[src/rtl/mem_port_master_if.sv]
// mem_port_master_if: requester-side handshake bundle for mem_port_master.
//   master modport : the requester (drives req/we/addr/wdata)
//   slave modport  : mem_port_master (drives ready/done/rdata/verify_err)
interface mem_port_master_if #(
   parameter int ADDR_W = 6,
   parameter int DATA_W = 16
);
   logic              req;
   logic              we;
   logic [ADDR_W-1:0] addr;
   logic [DATA_W-1:0] wdata;
   logic              ready;
   logic              done;
   logic [DATA_W-1:0] rdata;
   logic              verify_err;

   modport master (
      output req, we, addr, wdata,
      input  ready, done, rdata, verify_err
   );

   modport slave (
      input  req, we, addr, wdata,
      output ready, done, rdata, verify_err
   );
endinterface

[src/rtl/mem_port_master.sv]
// mem_port_master: single-access sequencer in front of a synchronous RAM
// with one-cycle read latency. One request is accepted while idle, issued
// to the RAM for exactly one cycle, and completed with a one-cycle done
// pulse. Every RAM-facing output and every requester-facing output comes
// straight from a register.
//
// Optional feature: define MEM_PORT_MASTER_WRITE_VERIFY_EN to read back
// each written word and flag a mismatch on verify_err. Without it the
// verify states do not exist and verify_err is tied low.
module mem_port_master #(
   parameter int ADDR_W = 6,
   parameter int DATA_W = 16
) (
   input  logic              clock,
   input  logic              resetn,
   mem_port_master_if.slave  bus,
   output logic [ADDR_W-1:0] ram_address,
   output logic [DATA_W-1:0] ram_data,
   output logic              ram_wren,
   input  logic [DATA_W-1:0] ram_q
);

`ifdef MEM_PORT_MASTER_WRITE_VERIFY_EN
   typedef enum logic [2:0] {
      S_IDLE  = 3'd0,
      S_ISSUE = 3'd1,
      S_WAIT  = 3'd2,
      S_VRD   = 3'd3,
      S_VWAIT = 3'd4,
      S_DONE  = 3'd5
   } state_t;
`else
   typedef enum logic [2:0] {
      S_IDLE  = 3'd0,
      S_ISSUE = 3'd1,
      S_WAIT  = 3'd2,
      S_DONE  = 3'd5
   } state_t;
`endif

   state_t            r_state;
   logic              r_we;
   logic              r_ready;
   logic              r_done;
   logic [DATA_W-1:0] r_rdata;
   logic [ADDR_W-1:0] r_ram_address;
   logic [DATA_W-1:0] r_ram_data;
   logic              r_ram_wren;
`ifdef MEM_PORT_MASTER_WRITE_VERIFY_EN
   logic              r_verify_err;
`endif

   // Sequencer: accept in IDLE, drive the RAM for one cycle in ISSUE, wait
   // out the read latency where needed, pulse done, return to IDLE.
   // ram_address/ram_data double as the latched request (they only change
   // on acceptance), so the verify compare uses ram_data as the reference.
   always_ff @(posedge clock or negedge resetn) begin
      if (!resetn) begin
         r_state       <= S_IDLE;
         r_we          <= 1'b0;
         r_ready       <= 1'b1;
         r_done        <= 1'b0;
         r_rdata       <= '0;
         r_ram_address <= '0;
         r_ram_data    <= '0;
         r_ram_wren    <= 1'b0;
`ifdef MEM_PORT_MASTER_WRITE_VERIFY_EN
         r_verify_err  <= 1'b0;
`endif
      end else begin
         r_done     <= 1'b0;
         r_ram_wren <= 1'b0;
         case (r_state)
            S_IDLE: begin
               if (bus.req) begin
                  r_we          <= bus.we;
                  r_ram_address <= bus.addr;
                  r_ram_data    <= bus.wdata;
                  r_ram_wren    <= bus.we;
                  r_ready       <= 1'b0;
                  r_state       <= S_ISSUE;
               end
            end
            S_ISSUE: begin
               if (r_we) begin
`ifdef MEM_PORT_MASTER_WRITE_VERIFY_EN
                  r_state <= S_VRD;
`else
                  r_done  <= 1'b1;
                  r_state <= S_DONE;
`endif
               end else begin
                  r_state <= S_WAIT;
               end
            end
            S_WAIT: begin
               r_rdata <= ram_q;
               r_done  <= 1'b1;
               r_state <= S_DONE;
            end
`ifdef MEM_PORT_MASTER_WRITE_VERIFY_EN
            S_VRD: begin
               r_state <= S_VWAIT;
            end
            S_VWAIT: begin
               r_verify_err <= (ram_q != r_ram_data);
               r_done       <= 1'b1;
               r_state      <= S_DONE;
            end
`endif
            S_DONE: begin
               r_ready <= 1'b1;
               r_state <= S_IDLE;
            end
            default: begin
               r_ready <= 1'b1;
               r_state <= S_IDLE;
            end
         endcase
      end
   end

   assign bus.ready   = r_ready;
   assign bus.done    = r_done;
   assign bus.rdata   = r_rdata;
   assign ram_address = r_ram_address;
   assign ram_data    = r_ram_data;
   assign ram_wren    = r_ram_wren;
`ifdef MEM_PORT_MASTER_WRITE_VERIFY_EN
   assign bus.verify_err = r_verify_err;
`else
   assign bus.verify_err = 1'b0;
`endif

endmodule
[src/flat_wrapper.sv]
// flat-port wrapper written by rule: the top's interface ports become plain ports
module mem_port_master_flat 
#(
   parameter int ADDR_W = 6,
   parameter int DATA_W = 16
)
  (clock, resetn, ram_address, ram_data, ram_wren, ram_q, bus_req, bus_we, bus_addr, bus_wdata, bus_ready, bus_done, bus_rdata, bus_verify_err);
  mem_port_master_if #(.ADDR_W(ADDR_W), .DATA_W(DATA_W)) bus_i ();
  input  logic clock;
  input  logic resetn;
  output logic [ADDR_W-1:0] ram_address;
  output logic [DATA_W-1:0] ram_data;
  output logic ram_wren;
  input  logic [DATA_W-1:0] ram_q;
  input wire logic [$bits(bus_i.req)-1:0] bus_req;
  input wire logic [$bits(bus_i.we)-1:0] bus_we;
  input wire logic [$bits(bus_i.addr)-1:0] bus_addr;
  input wire logic [$bits(bus_i.wdata)-1:0] bus_wdata;
  output wire logic [$bits(bus_i.ready)-1:0] bus_ready;
  output wire logic [$bits(bus_i.done)-1:0] bus_done;
  output wire logic [$bits(bus_i.rdata)-1:0] bus_rdata;
  output wire logic [$bits(bus_i.verify_err)-1:0] bus_verify_err;
  assign bus_i.req = bus_req;
  assign bus_i.we = bus_we;
  assign bus_i.addr = bus_addr;
  assign bus_i.wdata = bus_wdata;
  assign bus_ready = bus_i.ready;
  assign bus_done = bus_i.done;
  assign bus_rdata = bus_i.rdata;
  assign bus_verify_err = bus_i.verify_err;
  mem_port_master #(.ADDR_W(ADDR_W), .DATA_W(DATA_W)) u_core (.clock(clock), .resetn(resetn), .bus(bus_i), .ram_address(ram_address), .ram_data(ram_data), .ram_wren(ram_wren), .ram_q(ram_q));
endmodule
[config.mk]
export PLATFORM = asap7
export DESIGN_NAME = mem_port_master_flat
export DESIGN_NICKNAME = d
export VERILOG_FILES = /design/src/rtl/mem_port_master_if.sv /design/src/rtl/mem_port_master.sv /design/src/flat_wrapper.sv
export SDC_FILE = /design/constraint.sdc
export NUM_CORES = 1
export LEC_CHECK = 0
export BUFFER_PORTS_ARGS = -buffer_cell BUFx2_ASAP7_75t_R
export CAP_MARGIN = 20
export CORE_ASPECT_RATIO = 0.7
export CORE_MARGIN = 0.5
export CORE_UTILIZATION = 50
export CORNER = BC
export DETAILED_ROUTE_END_ITERATION = 6
export PLACE_DENSITY = 0.81
export SLEW_MARGIN = 20
export SYNTH_ARGS = -nofsm -noshare
export SYNTH_HDL_FRONTEND = slang
export SYNTH_SLANG_ARGS = --single-unit
[constraint.sdc]
# times in ps, capacitances in fF
create_clock -name clock -period 190 [get_ports clock]
set_input_delay 38 -clock clock [delete_from_list [all_inputs] [get_ports clock]]
set_output_delay 38 -clock clock [all_outputs]
set_load 1 [all_outputs]
==> summary.txt, run 1 <==
Run status
  • Status: finished clean

Global routing
  • Largest net degree at the start of global routing: 28
  • Gr usage total: 0.08778
  • M4 Use GR: 0.02829
  • Gr ovfl total: 0
  • First-pass GRT wire length: roughly 800 um
  • GRT M2 Usage: 0.1955
  • M3 Track Usage GR: 0.1676
  • Grt peak-use layer: M2
  • Via count of the first global-routing pass: slightly below 2000

Drt
  • TritonRoute pass-1 iters: 3
  • DR iter-0 viols: 18
  • Via count: 2069
  • WL M3: roughly 230 um
  • ANT nets after route: 0
  • Routed WL: between 400 and 500 um
  • Drt wl/cell: roughly 1.3 um
  • Avg Vias per Cell: around 5.6
  • DR DRC count: 0
  • DRT M2 WL: ~180 um
  • M4 WL: approximately 55 um

Clocking
  • Clk sinks: 45
  • Hold buffer count at cts: 0
  • Inserted Clock Buffers: 5
  • Clock tree buffer depth: 2
  • # resized after CTS: 0
  • Clk root buf: BUFx2
  • H-tree depth: 2
  • Worst-path clk slew: 28 ps
  • Clock Latency Late Sink: between 30 and 40 ps
  • CTS tree: done
  • Postcts setup bufs: 0

Final layout
  • Fillers: 349
  • Antenna cells: 0
  • Non-Filler Instances: 372
  • Area of the multi-input gates: 8.733 um2
  • Share of cells above drive strength 1: 0.4294
  • Area occupied by registers: 17.06 um2
  • Area growth, synth to finish: 31.24%
  • Nets@finish: 367

Floorplan
  • Starting Density: 0.5194
  • DIE AREA: about 75 um2
  • Die width: between 10 and 15 um
  • Std cell rows: 23
  • Core Area: 56.34 um2
  • Die Ht: ~7.4 um
  • Ports: 84

Worst setup path
  • Reg2Reg Launch Point: u_core.r_state[1]$_DFFE_PN0P_
  • Crit path kind: reg2reg
  • Critical Path RT: 217 ps
  • Worst Setup Start Kind: flop
  • Reg-to-reg endpoint: u_core.bus.rdata[0]$_DFFE_PN0P_
  • Crit Path Max Fanout: 22
  • Worst path arrival time: about 190 ps
  • R2r setup slk: around 28 ps
  • Crit path capture type: flop
  • FF-to-FF path depth: 3

Synth
  • Syn Area/Cell: between 0.1 and 0.15 um2
  • Post-Syn Area: between 20 and 30 um2
  • FF+latch count, synth: 45
  • Mapped Cells: approximately 200
  • Yosys warns: 1
  • Cell variety after synth: 20
  • Ys async rst share: 1.000
  • Sequential area share after synthesis: 0.5830
  • Top FF cell, synth: DFFASRHQNx1

STA
  • Worst slew margin: 0.7453
  • RSZ-0062 raised after global routing: no
  • Final cycle utilization of the critical path: 0.8504
  • Slew Viols, Final: 0
  • Final Hold Vio Count: 0
  • Setup slack after layout: roughly 28 ps
  • Pin slew with the least headroom to its limit: 81.52 ps
  • Layout Skew: 3.215 ps
  • Worst hold slack: 1.175 ps
  • Post-Route Setup TNS: 0 ps
  • Final setup viols: 0
  • Max Clock Freq: roughly 6200 MHz
  • Fin crit period: around 160 ps

Place
  • HPWL Detailed: 390.7 um
  • Port bufs: slightly above 80
  • GP Congestion: around 0.53
  • Placed cells: between 300 and 400
  • Pre-CTS setup slack: 33.61 ps

Pwr
  • Total Power: 1.735 mW
  • Peak VDD IR: roughly 0.015 V
  • Power Density: between 40000 and 50000 nW/um2
  • Cell leakage power: ~17 nW

Worst hold path
  • Min-delay worst type: in2async

Job
  • MaxCap Viol Count: 0
-- area by class of cell --
type / count / share of cell area
well taps: 46 / 0.03493
inverters: 46 / 0.05239
flip-flops and latches: 45 / 0.4442
repair buffers: 89 / 0.1731
clock inverters: 1 / 0.002278
multi-input cells: 92 / 0.2274
clock buffers: 7 / 0.01329
tie cells: 46 / 0.05239
-- report_power, final --
group | total (mW) | internal (mW) | switching [mW]
Clock | 0.163 | 0.0527 | 0.111
Sequential | 0.704 | 0.613 | 0.0914
Combinational | 0.867 | 0.471 | 0.396
Total | 1.73 | 1.14 | 0.598
-- critical path: stages, from the launching register on --
cell	delay, ps
DFFASRHQNx1	46
BUFx3	28
NOR2x1	44
OA21x2	27
-- cells in the final DEF, fill, tap and decap left out --
cell type / count
AND2x2: 2
AND3x1: 2
AND4x1: 2
AO21x1: 4
AO21x2: 16
BUFx2: 89
BUFx3: 6
BUFx6f: 1
DFFASRHQNx1: 45
INVx1: 46
INVx4: 1
NAND2x1: 2
NAND2x2: 1
NOR2x1: 22
OA21x2: 23
OAI21x1: 1
OR2x2: 1
OR3x1: 16
TIEHIx1: 45
TIELOx1: 1
-- flip-flops by register name (all words and copies together), names as in the netlist --
register,count
u_core.bus.done,1
u_core.bus.rdata,16
u_core.bus.ready,1
u_core.r_state,3
u_core.r_we,1
u_core.ram_address,6
u_core.ram_data,16
u_core.ram_wren,1
-- synth_stat cells, drive strengths merged (2+ instances only) --
master	count	share of area
NAND2	3	0.011
INV	46	0.069
NOR2	22	0.066
AND2	2	0.0060
OR3	16	0.048
AND3	2	0.0060
AND4	2	0.0070
BUF	11	0.047
OA21	23	0.080
AO21	20	0.068
DFFASRHQN	45	0.58
-- per-layer routing --
metal  share of wire  vias up
M1                 -      806
M2              0.35     1067
M3              0.47      141
M4              0.11       55
M5             0.064        0
M6                 0        0
M7                 0        -
-- metrics by stage --
step                utilization  cell area [um2]
floorplan                     -            31.19
global placement         0.6711            37.81
detailed placement       0.6711            37.81
CTS                      0.6817            38.40
global route             0.6817            38.40
finish                   0.6817            38.40
-- worst max path at each step --
stage	from	endpoint	slack, ps	depth (start not counted)
finish	u_core.r_state[1]$_DFFE_PN0P_	u_core.bus.rdata[0]$_DFFE_PN0P_	28	3
CTS	u_core.r_state[1]$_DFFE_PN0P_	u_core.bus.rdata[11]$_DFFE_PN0P_	29	3
global placement	bus_req	u_core.ram_data[1]$_DFFE_PN0P_	35	4
global route	u_core.r_state[1]$_DFFE_PN0P_	u_core.bus.rdata[14]$_DFFE_PN0P_	24	3
detailed placement	bus_req	u_core.ram_data[1]$_DFFE_PN0P_	34	4
floorplan	u_core.r_state[0]$_DFFE_PN0P_	u_core.ram_data[12]$_DFFE_PN0P_	35	4
-- cells by family (layout without fill, tap and decap cells) --
logic type,count (synthesis),count (layout),synth area share
other,2,46,0.002990
buffers and inverters,57,143,0.1156
flip-flops,45,45,0.5830
AND/OR/NAND/NOR,48,48,0.1465
AO/OA/AOI/OAI,44,44,0.1520
Power figures use the tool's default switching activity.
==> run 2, diff against run 1 <==
--- a/config.mk
+++ b/config.mk
@@ -5,15 +5,16 @@
 export SDC_FILE = /design/constraint.sdc
 export NUM_CORES = 1
 export LEC_CHECK = 0
+export ABC_AREA = 1
 export BUFFER_PORTS_ARGS = -buffer_cell BUFx2_ASAP7_75t_R
 export CAP_MARGIN = 20
 export CORE_ASPECT_RATIO = 0.7
 export CORE_MARGIN = 0.5
-export CORE_UTILIZATION = 50
+export CORE_UTILIZATION = 52
 export CORNER = BC
 export DETAILED_ROUTE_END_ITERATION = 6
-export PLACE_DENSITY = 0.81
-export SLEW_MARGIN = 20
+export PLACE_DENSITY = 0.77
+export SLEW_MARGIN = 15
 export SYNTH_ARGS = -nofsm -noshare
 export SYNTH_HDL_FRONTEND = slang
 export SYNTH_SLANG_ARGS = --single-unit
==> summary.txt, run 2 <==
Final layout
  • Most frequent cells in the layout: 90 x BUFx2, 46 x INVx1, 45 x DFFASRHQNx1, 45 x TIEHIx1, 42 x NAND2x1
  • Antenna cells: 0 (unchanged)
  • Fillers: 358 (+2.6%)
  • Commonest non-fill, non-tap cell in the layout: BUFx2
  • Area growth, synth to finish: 26.86%
  • Finished Core Util: 0.6922 (+0.01050)
  • Nets@finish: 391 (+6.5%)
  • Non-Filler Instances: 398 (+7.0%)
  • Finished Cell Area: 43.11 um2 (+12%)
  • Share of cells above drive strength 1: 0.3000 (-0.1294)

STA
  • Fin crit period: 170.9 ps (+9.327 ps)
  • RSZ-0062 raised after global routing: no
  • Post-Route Setup TNS: 0 ps (unchanged)
  • Setup slack after layout: 19.09 ps (-9.327 ps)
  • Pin slew with the least headroom to its limit: 91.42 ps (+9.896 ps)
  • Layout Skew: 2.903 ps (-0.3119 ps)
  • Final setup viols: 0 (unchanged)
  • Worst hold slack: 2.446 ps (+1.271 ps)
  • Slew Viols, Final: 0 (unchanged)
  • Final cycle utilization of the critical path: 0.8995 (+0.04909)
  • Max Clock Freq: 5851 MHz (-5.5%)
  • Worst slew margin: 0.7143 (-0.03092)
  • Final Hold Vio Count: 0 (unchanged)

Clocking
  • Clk root buf: BUFx2
  • Postcts setup bufs: 0 (unchanged)
  • Hold buffer count at cts: 0 (unchanged)
  • # resized after CTS: 0 (unchanged)
  • H-tree depth: 2 (unchanged)
  • Clock Latency Late Sink: 39 ps (about the same)
  • Worst-path clk slew: 28 ps (about the same)
  • Clock tree buffer depth: 2 (unchanged)
  • Inserted Clock Buffers: 5 (unchanged)
  • Clk sinks: 45 (unchanged)
  • CTS tree: done

Pwr
  • Cell leakage power: 18.83 nW (+13%)
  • Clk network pwr share: 0.091 (-0.003)
  • Combinational share of power: 0.517 (+0.017)
  • NetSw: 0.7663 mW (+28%)
  • Peak VDD IR: 0.01619 V (+8.3%)
  • Sw frac: 0.4278 (+0.08293)
  • Internal power: 1.025 mW (-9.8%)
  • Reg power frac: 0.392 (-0.014)
  • Total Power: 1.791 mW (+3.3%)
  • Power Density: 41540 nW/um2 (-8.0%)

Drt
  • Drt wl/cell: 1.417 um (+5.9%)
  • DR iter-0 viols: 53 (+35)
  • TritonRoute pass-1 iters: 2 (-1)
  • Avg Vias per Cell: 5.658 (+1.7%)
  • ANT nets after route: 0 (unchanged)
  • DR DRC count: 0 (unchanged)
  • Via count: 2252 (+8.8%)
  • Routed WL: 564 um (+13%)

Floorplan
  • Ports: 84 (unchanged)
  • Die Ht: 7.763 um (+4.9%)
  • Die width: 10.66 um (+5.1%)
  • Core Area: 62.29 um2 (+11%)
  • Starting Density: 0.5456 (+0.02623)
  • DIE AREA: 82.77 um2 (+10%)
  • Std cell rows: 24 (+4.3%)

Global routing
  • First-pass GRT wire length: 948 um (+18%)
  • Gr usage total: 0.09076 (+0.002982)
  • Largest net degree at the start of global routing: 29 (+3.6%)
  • Via count of the first global-routing pass: 2193 (+10%)
  • Gr ovfl total: 0 (unchanged)

Worst setup path
  • Worst Setup Start Kind: flop
  • Reg-to-reg endpoint: u_core.bus.rdata[5]$_DFFE_PN0P_
  • Crit Path Max Fanout: 28 (+27%)
  • Crit path capture type: flop
  • Worst path arrival time: 207 ps (+18 ps)
  • FF-to-FF path depth: 5 (+2)
  • Crit path kind: reg2reg
  • Reg2Reg Launch Point: u_core.r_state[2]$_DFFE_PN0P_
  • Crit. Startpoint: u_core.r_state[2]$_DFFE_PN0P_
  • Critical Path RT: 226 ps (+9 ps)
  • R2r setup slk: 19 ps (-9 ps)
  • CP endpoint: u_core.bus.rdata[5]$_DFFE_PN0P_

Synth
  • FF+latch count, synth: 45 (unchanged)
  • Mapped Cells: 220 (+12%)
  • Top cell type's share of synthesized area: 0.5019 (-0.08103)
  • Top-count cell post-synth: INVx1
  • Largest cells by area after synthesis: DFFASRHQNx1 50%, OAI21x1 13%, NAND3x1 11%
  • Sequential area share after synthesis: 0.5019 (-0.08103)
  • Post-Syn Area: 33.99 um2 (+16%)
  • Syn Area/Cell: 0.1545 um2 (+3.5%)
  • Yosys warns: 1 (unchanged)
  • Synth top cells by count: 46 x INVx1, 45 x DFFASRHQNx1, 42 x NAND2x1
  • Top FF cell, synth: DFFASRHQNx1
  • Ys async rst share: 1.000 (unchanged)
  • Cell variety after synth: 20 (unchanged)
  • Yosys top cell by area: DFFASRHQNx1

Job
  • MaxCap Viol Count: 0 (unchanged)

Worst hold path
  • Min-delay worst type: in2async

Place
  • HPWL Detailed: 429.3 um (+9.9%)
  • GP Congestion: 0.5149 (-2.7%)
  • Pre-CTS setup slack: 25.37 ps (-8.237 ps)
  • Placed cells: 390 (+7.1%)
  • Placed Area: 42.53 um2 (+12%)
  • Port bufs: 82 (unchanged)

Run status
  • Status: finished clean
-- run 2: logic make-up after synthesis --
logic type / after synthesis / share of synthesized area
compound gates: 42 / 0.1446
buf+inv: 60 / 0.1115
flops: 45 / 0.5019
other cells: 2 / 0.002574
simple gates: 71 / 0.2394
-- run 2: power groups by stage --
stage | Clock (mW) | Sequential, mW | Combinational [mW]
floorplan | 0 | 0.704 | 0.749
global placement | 0 | 0.712 | 0.919
detailed placement | 0 | 0.716 | 0.929
CTS | 0.165 | 0.704 | 0.933
global route | 0.173 | 0.712 | 0.975
finish | 0.163 | 0.702 | 0.926
-- run 2: how the worst min path moves through the flow --
stage	from	to	slack, ps	depth (start not counted)
finish	resetn	u_core.ram_data[9]$_DFFE_PN0P_	2	1
global route	resetn	u_core.ram_data[9]$_DFFE_PN0P_	4	1
global placement	u_core.bus.rdata[8]$_DFFE_PN0P_	u_core.bus.rdata[8]$_DFFE_PN0P_	38	1
detailed placement	u_core.bus.rdata[13]$_DFFE_PN0P_	u_core.bus.rdata[13]$_DFFE_PN0P_	38	1
CTS	resetn	u_core.ram_data[9]$_DFFE_PN0P_	6	1
floorplan	resetn	u_core.bus.ready$_DFFE_PN1P_	12	0
-- run 2: cell type report --
cell class                      count  area [um2]  area share
Sequential cell                    45       17.06      0.3957
Multi-Input combinational cell    113       13.05      0.3027
Inverter                           47       2.070     0.04802
Tie cell                           46       2.012     0.04667
Tap cell                           48       1.400     0.03247
Clock buffer                        8      0.5832     0.01353
Timing Repair Buffer               91       6.940      0.1610
-- run 2: critical path, cell delays in order (launching register included) --
cell and delay, ps:
DFFASRHQNx1 61, NAND2x1 23, NOR2x2 19, BUFx6f 29, NAND2x1 17, OAI21x1 10
-- run 2: metal layers --
| metal | vias to the layer above | track usage | wire length (um) | share of wire |
|---|---|---|---|---|
| M4 | 49 | 0.02478 | 51 | 0.090 |
| M6 | 0 | 0 | 0 | 0 |
| M7 | - | 0 | 0 | 0 |
| M5 | 0 | 0.03286 | 34 | 0.060 |
| M2 | 1188 | 0.2134 | 210 | 0.37 |
| M1 | 876 | - | - | - |
| M3 | 139 | 0.1755 | 268 | 0.48 |
==> run 3, diff against run 2 <==
--- a/config.mk
+++ b/config.mk
@@ -5,12 +5,11 @@
 export SDC_FILE = /design/constraint.sdc
 export NUM_CORES = 1
 export LEC_CHECK = 0
-export ABC_AREA = 1
 export BUFFER_PORTS_ARGS = -buffer_cell BUFx2_ASAP7_75t_R
 export CAP_MARGIN = 20
 export CORE_ASPECT_RATIO = 0.7
 export CORE_MARGIN = 0.5
-export CORE_UTILIZATION = 52
+export CORE_UTILIZATION = 50
 export CORNER = BC
 export DETAILED_ROUTE_END_ITERATION = 6
 export PLACE_DENSITY = 0.77
==> summary.txt, run 3 (same netlist as run 1, synthesis figures left out) <==
Run status
  • Status: finished clean

Job
  • MaxCap Viol Count: 0 (unchanged)

STA
  • Max Clock Freq: 6241 MHz (+6.7%)
  • Post-Route Setup TNS: 0 ps (unchanged)
  • Fin crit period: 160.2 ps (-10.69 ps)
  • Final Hold Vio Count: 0 (unchanged)
  • Worst slew margin: 0.7191 (+0.004791)
  • Final cycle utilization of the critical path: 0.8433 (-0.05624)
  • RSZ-0062 raised after global routing: no
  • Slew Viols, Final: 0 (unchanged)
  • Final setup viols: 0 (unchanged)
  • Pin slew with the least headroom to its limit: 89.88 ps (-1.533 ps)
  • Layout Skew: 4.106 ps (+1.204 ps)

Final layout
  • Finished Core Util: 0.6827 (-0.009470)
  • Share of cells above drive strength 1: 0.4277 (+0.1277)
  • Area growth, synth to finish: 31.44%
  • Most frequent cells in the layout: 88 x BUFx2, 46 x INVx1, 45 x DFFASRHQNx1, 45 x TIEHIx1, 23 x OA21x2
  • Antenna cells: 0 (unchanged)
  • Commonest non-fill, non-tap cell in the layout: BUFx2
  • Nets@finish: 366 (-6.4%)

Drt
  • Avg Vias per Cell: 5.655 (about the same)
  • DR DRC count: 0 (unchanged)
  • ANT nets after route: 0 (unchanged)
  • Routed WL: 500 um (-11%)
  • Via count: 2098 (-6.8%)
  • TritonRoute pass-1 iters: 2 (unchanged)
  • DR iter-0 viols: 86 (+62%)
  • Drt wl/cell: 1.348 um (-4.9%)

Worst setup path
  • Worst Setup Start Kind: flop
  • CP top delay family: flip-flops
  • CP bufs+invs: 1 (unchanged)
  • CP max stage cell: DFFASRHQNx1
  • R2r setup slk: 30 ps (+11 ps)
  • Crit path kind: reg2reg
  • CP cell instances: BUFx3 > NOR2x1 > OA21x2
  • Crit path capture type: flop
  • Critical Path RT: 217 ps (-9 ps)
  • Crit path largest cell delay: 46 ps (-15 ps)
  • Worst path arrival time: 187 ps (-19 ps)
  • Crit Path Max Fanout: 22 (-21%)

Clocking
  • H-tree depth: 2 (unchanged)
  • Postcts setup bufs: 0 (unchanged)
  • Clk root buf: BUFx2
  • Worst-path clk slew: 27 ps (about the same)
  • Clock tree buffer depth: 2 (unchanged)
  • Clock Latency Late Sink: 40 ps (about the same)
  • Hold buffer count at cts: 0 (unchanged)
  • Inserted Clock Buffers: 5 (unchanged)
  • # resized after CTS: 0 (unchanged)
  • CTS tree: done
  • Clk sinks: 45 (unchanged)

Floorplan
  • Die Ht: 7.400 um (-4.7%)
  • DIE AREA: 75.06 um2 (-9.3%)
  • Std cell rows: 23 (-4.2%)
  • Die width: 10.14 um (-4.9%)
  • Starting Density: 0.5194 (-0.02623)
  • Core Area: 56.34 um2 (-9.6%)
  • Ports: 84 (unchanged)

Global routing
  • Gr ovfl total: 0 (unchanged)
  • Gr usage total: 0.08890 (-0.001858)
  • First-pass GRT wire length: 829 um (-13%)
  • Via count of the first global-routing pass: 2013 (-8.2%)
  • Largest net degree at the start of global routing: 45 (+55%)

Pwr
  • Peak VDD IR: 0.01530 V (-5.5%)
  • Reg power frac: 0.403 (+0.011)
  • Combinational share of power: 0.493 (-0.024)
  • Power Density: 45510 nW/um2 (+9.6%)
  • Total Power: 1.750 mW (-2.3%)
  • Cell leakage power: 16.70 nW (-11%)
  • Clk network pwr share: 0.103 (+0.012)
  • Internal power: 1.152 mW (+12%)
  • NetSw: 0.5984 mW (-22%)
  • Sw frac: 0.3418 (-0.08601)

Place
  • Port bufs: 82 (unchanged)
  • GP Congestion: 0.5254 (+2.0%)
  • HPWL Detailed: 385.7 um (-10%)

Worst hold path
  • Min-delay worst type: in2async
-- run 3: cell count changes in the layout (fill, tap and decap cells not counted), sizes merged, moves of 19 or more --
cell	previous run	this run
NAND3	24	0
OA21	1	23
NAND2	43	3
NOR2	3	22
AO21	0	20
OAI21	39	1
-- run 3: final timing paths --
kind | start | end | cells past startpoint
min in group clock | bus_wdata[5] | u_core.ram_data[5]$_DFFE_PN0P_ | 2
max reg2reg | u_core.r_state[1]$_DFFE_PN0P_ | u_core.bus.rdata[13]$_DFFE_PN0P_ | 3
min | resetn | u_core.bus.rdata[4]$_DFFE_PN0P_ | 1
max in group asynchronous | resetn | u_core.r_state[2]$_DFFE_PN0P_ | 2
max | u_core.r_state[1]$_DFFE_PN0P_ | u_core.bus.rdata[13]$_DFFE_PN0P_ | 3
min reg2reg | u_core.r_we$_DFFE_PN0P_ | u_core.r_state[1]$_DFFE_PN0P_ | 1
-- run 3: through the flow --
| stage | cell area, um2 | hold slack [ps] | cells | setup slack, ps |
|---|---|---|---|---|
| 2_1_floorplan | 31.19 | 12.21 | 240 | 34.96 |
| 3_3_place_gp | 37.78 | 48.58 | 363 | 33.57 |
| 3_5_place_dp | 37.78 | 48.65 | 363 | 31.34 |
| 4_1_cts | 38.46 | 6.995 | 371 | 31.03 |
| 5_1_grt | 38.46 | 4.612 | 371 | 22.74 |
| 6_report | 38.46 | 6.627 | 371 | 29.78 |
-- run 3: per-layer routing --
layer	wire [um]	GRT usage	up-vias	share of wire
M7	0	0	-	0
M1	-	-	804	-
M6	0	0	0	0
M2	183	0.2073	1074	0.37
M4	59	0.02773	62	0.12
M5	39	0.04353	0	0.078
M3	217	0.1631	158	0.43
-- run 3: cell type report --
cell class | instances | area [um2]
inverter | 46 | 2.012
clock inverter | 1 | 0.07290
multi-input combinational | 92 | 8.733
timing repair buffer | 88 | 6.619
tap | 46 | 1.341
sequential | 45 | 17.06
tie | 46 | 2.012
fill | 325 | 17.88
clock buffer | 7 | 0.6124
-- run 3: power groups by stage --
stage	Sequential (mW)	Clock (mW)	Combinational, mW
6_report	0.706	0.181	0.864
5_1_grt	0.715	0.193	0.906
4_1_cts	0.707	0.183	0.869
3_5_place_dp	0.718	0	0.866
3_3_place_gp	0.717	0	0.855
2_1_floorplan	0.718	0	0.653
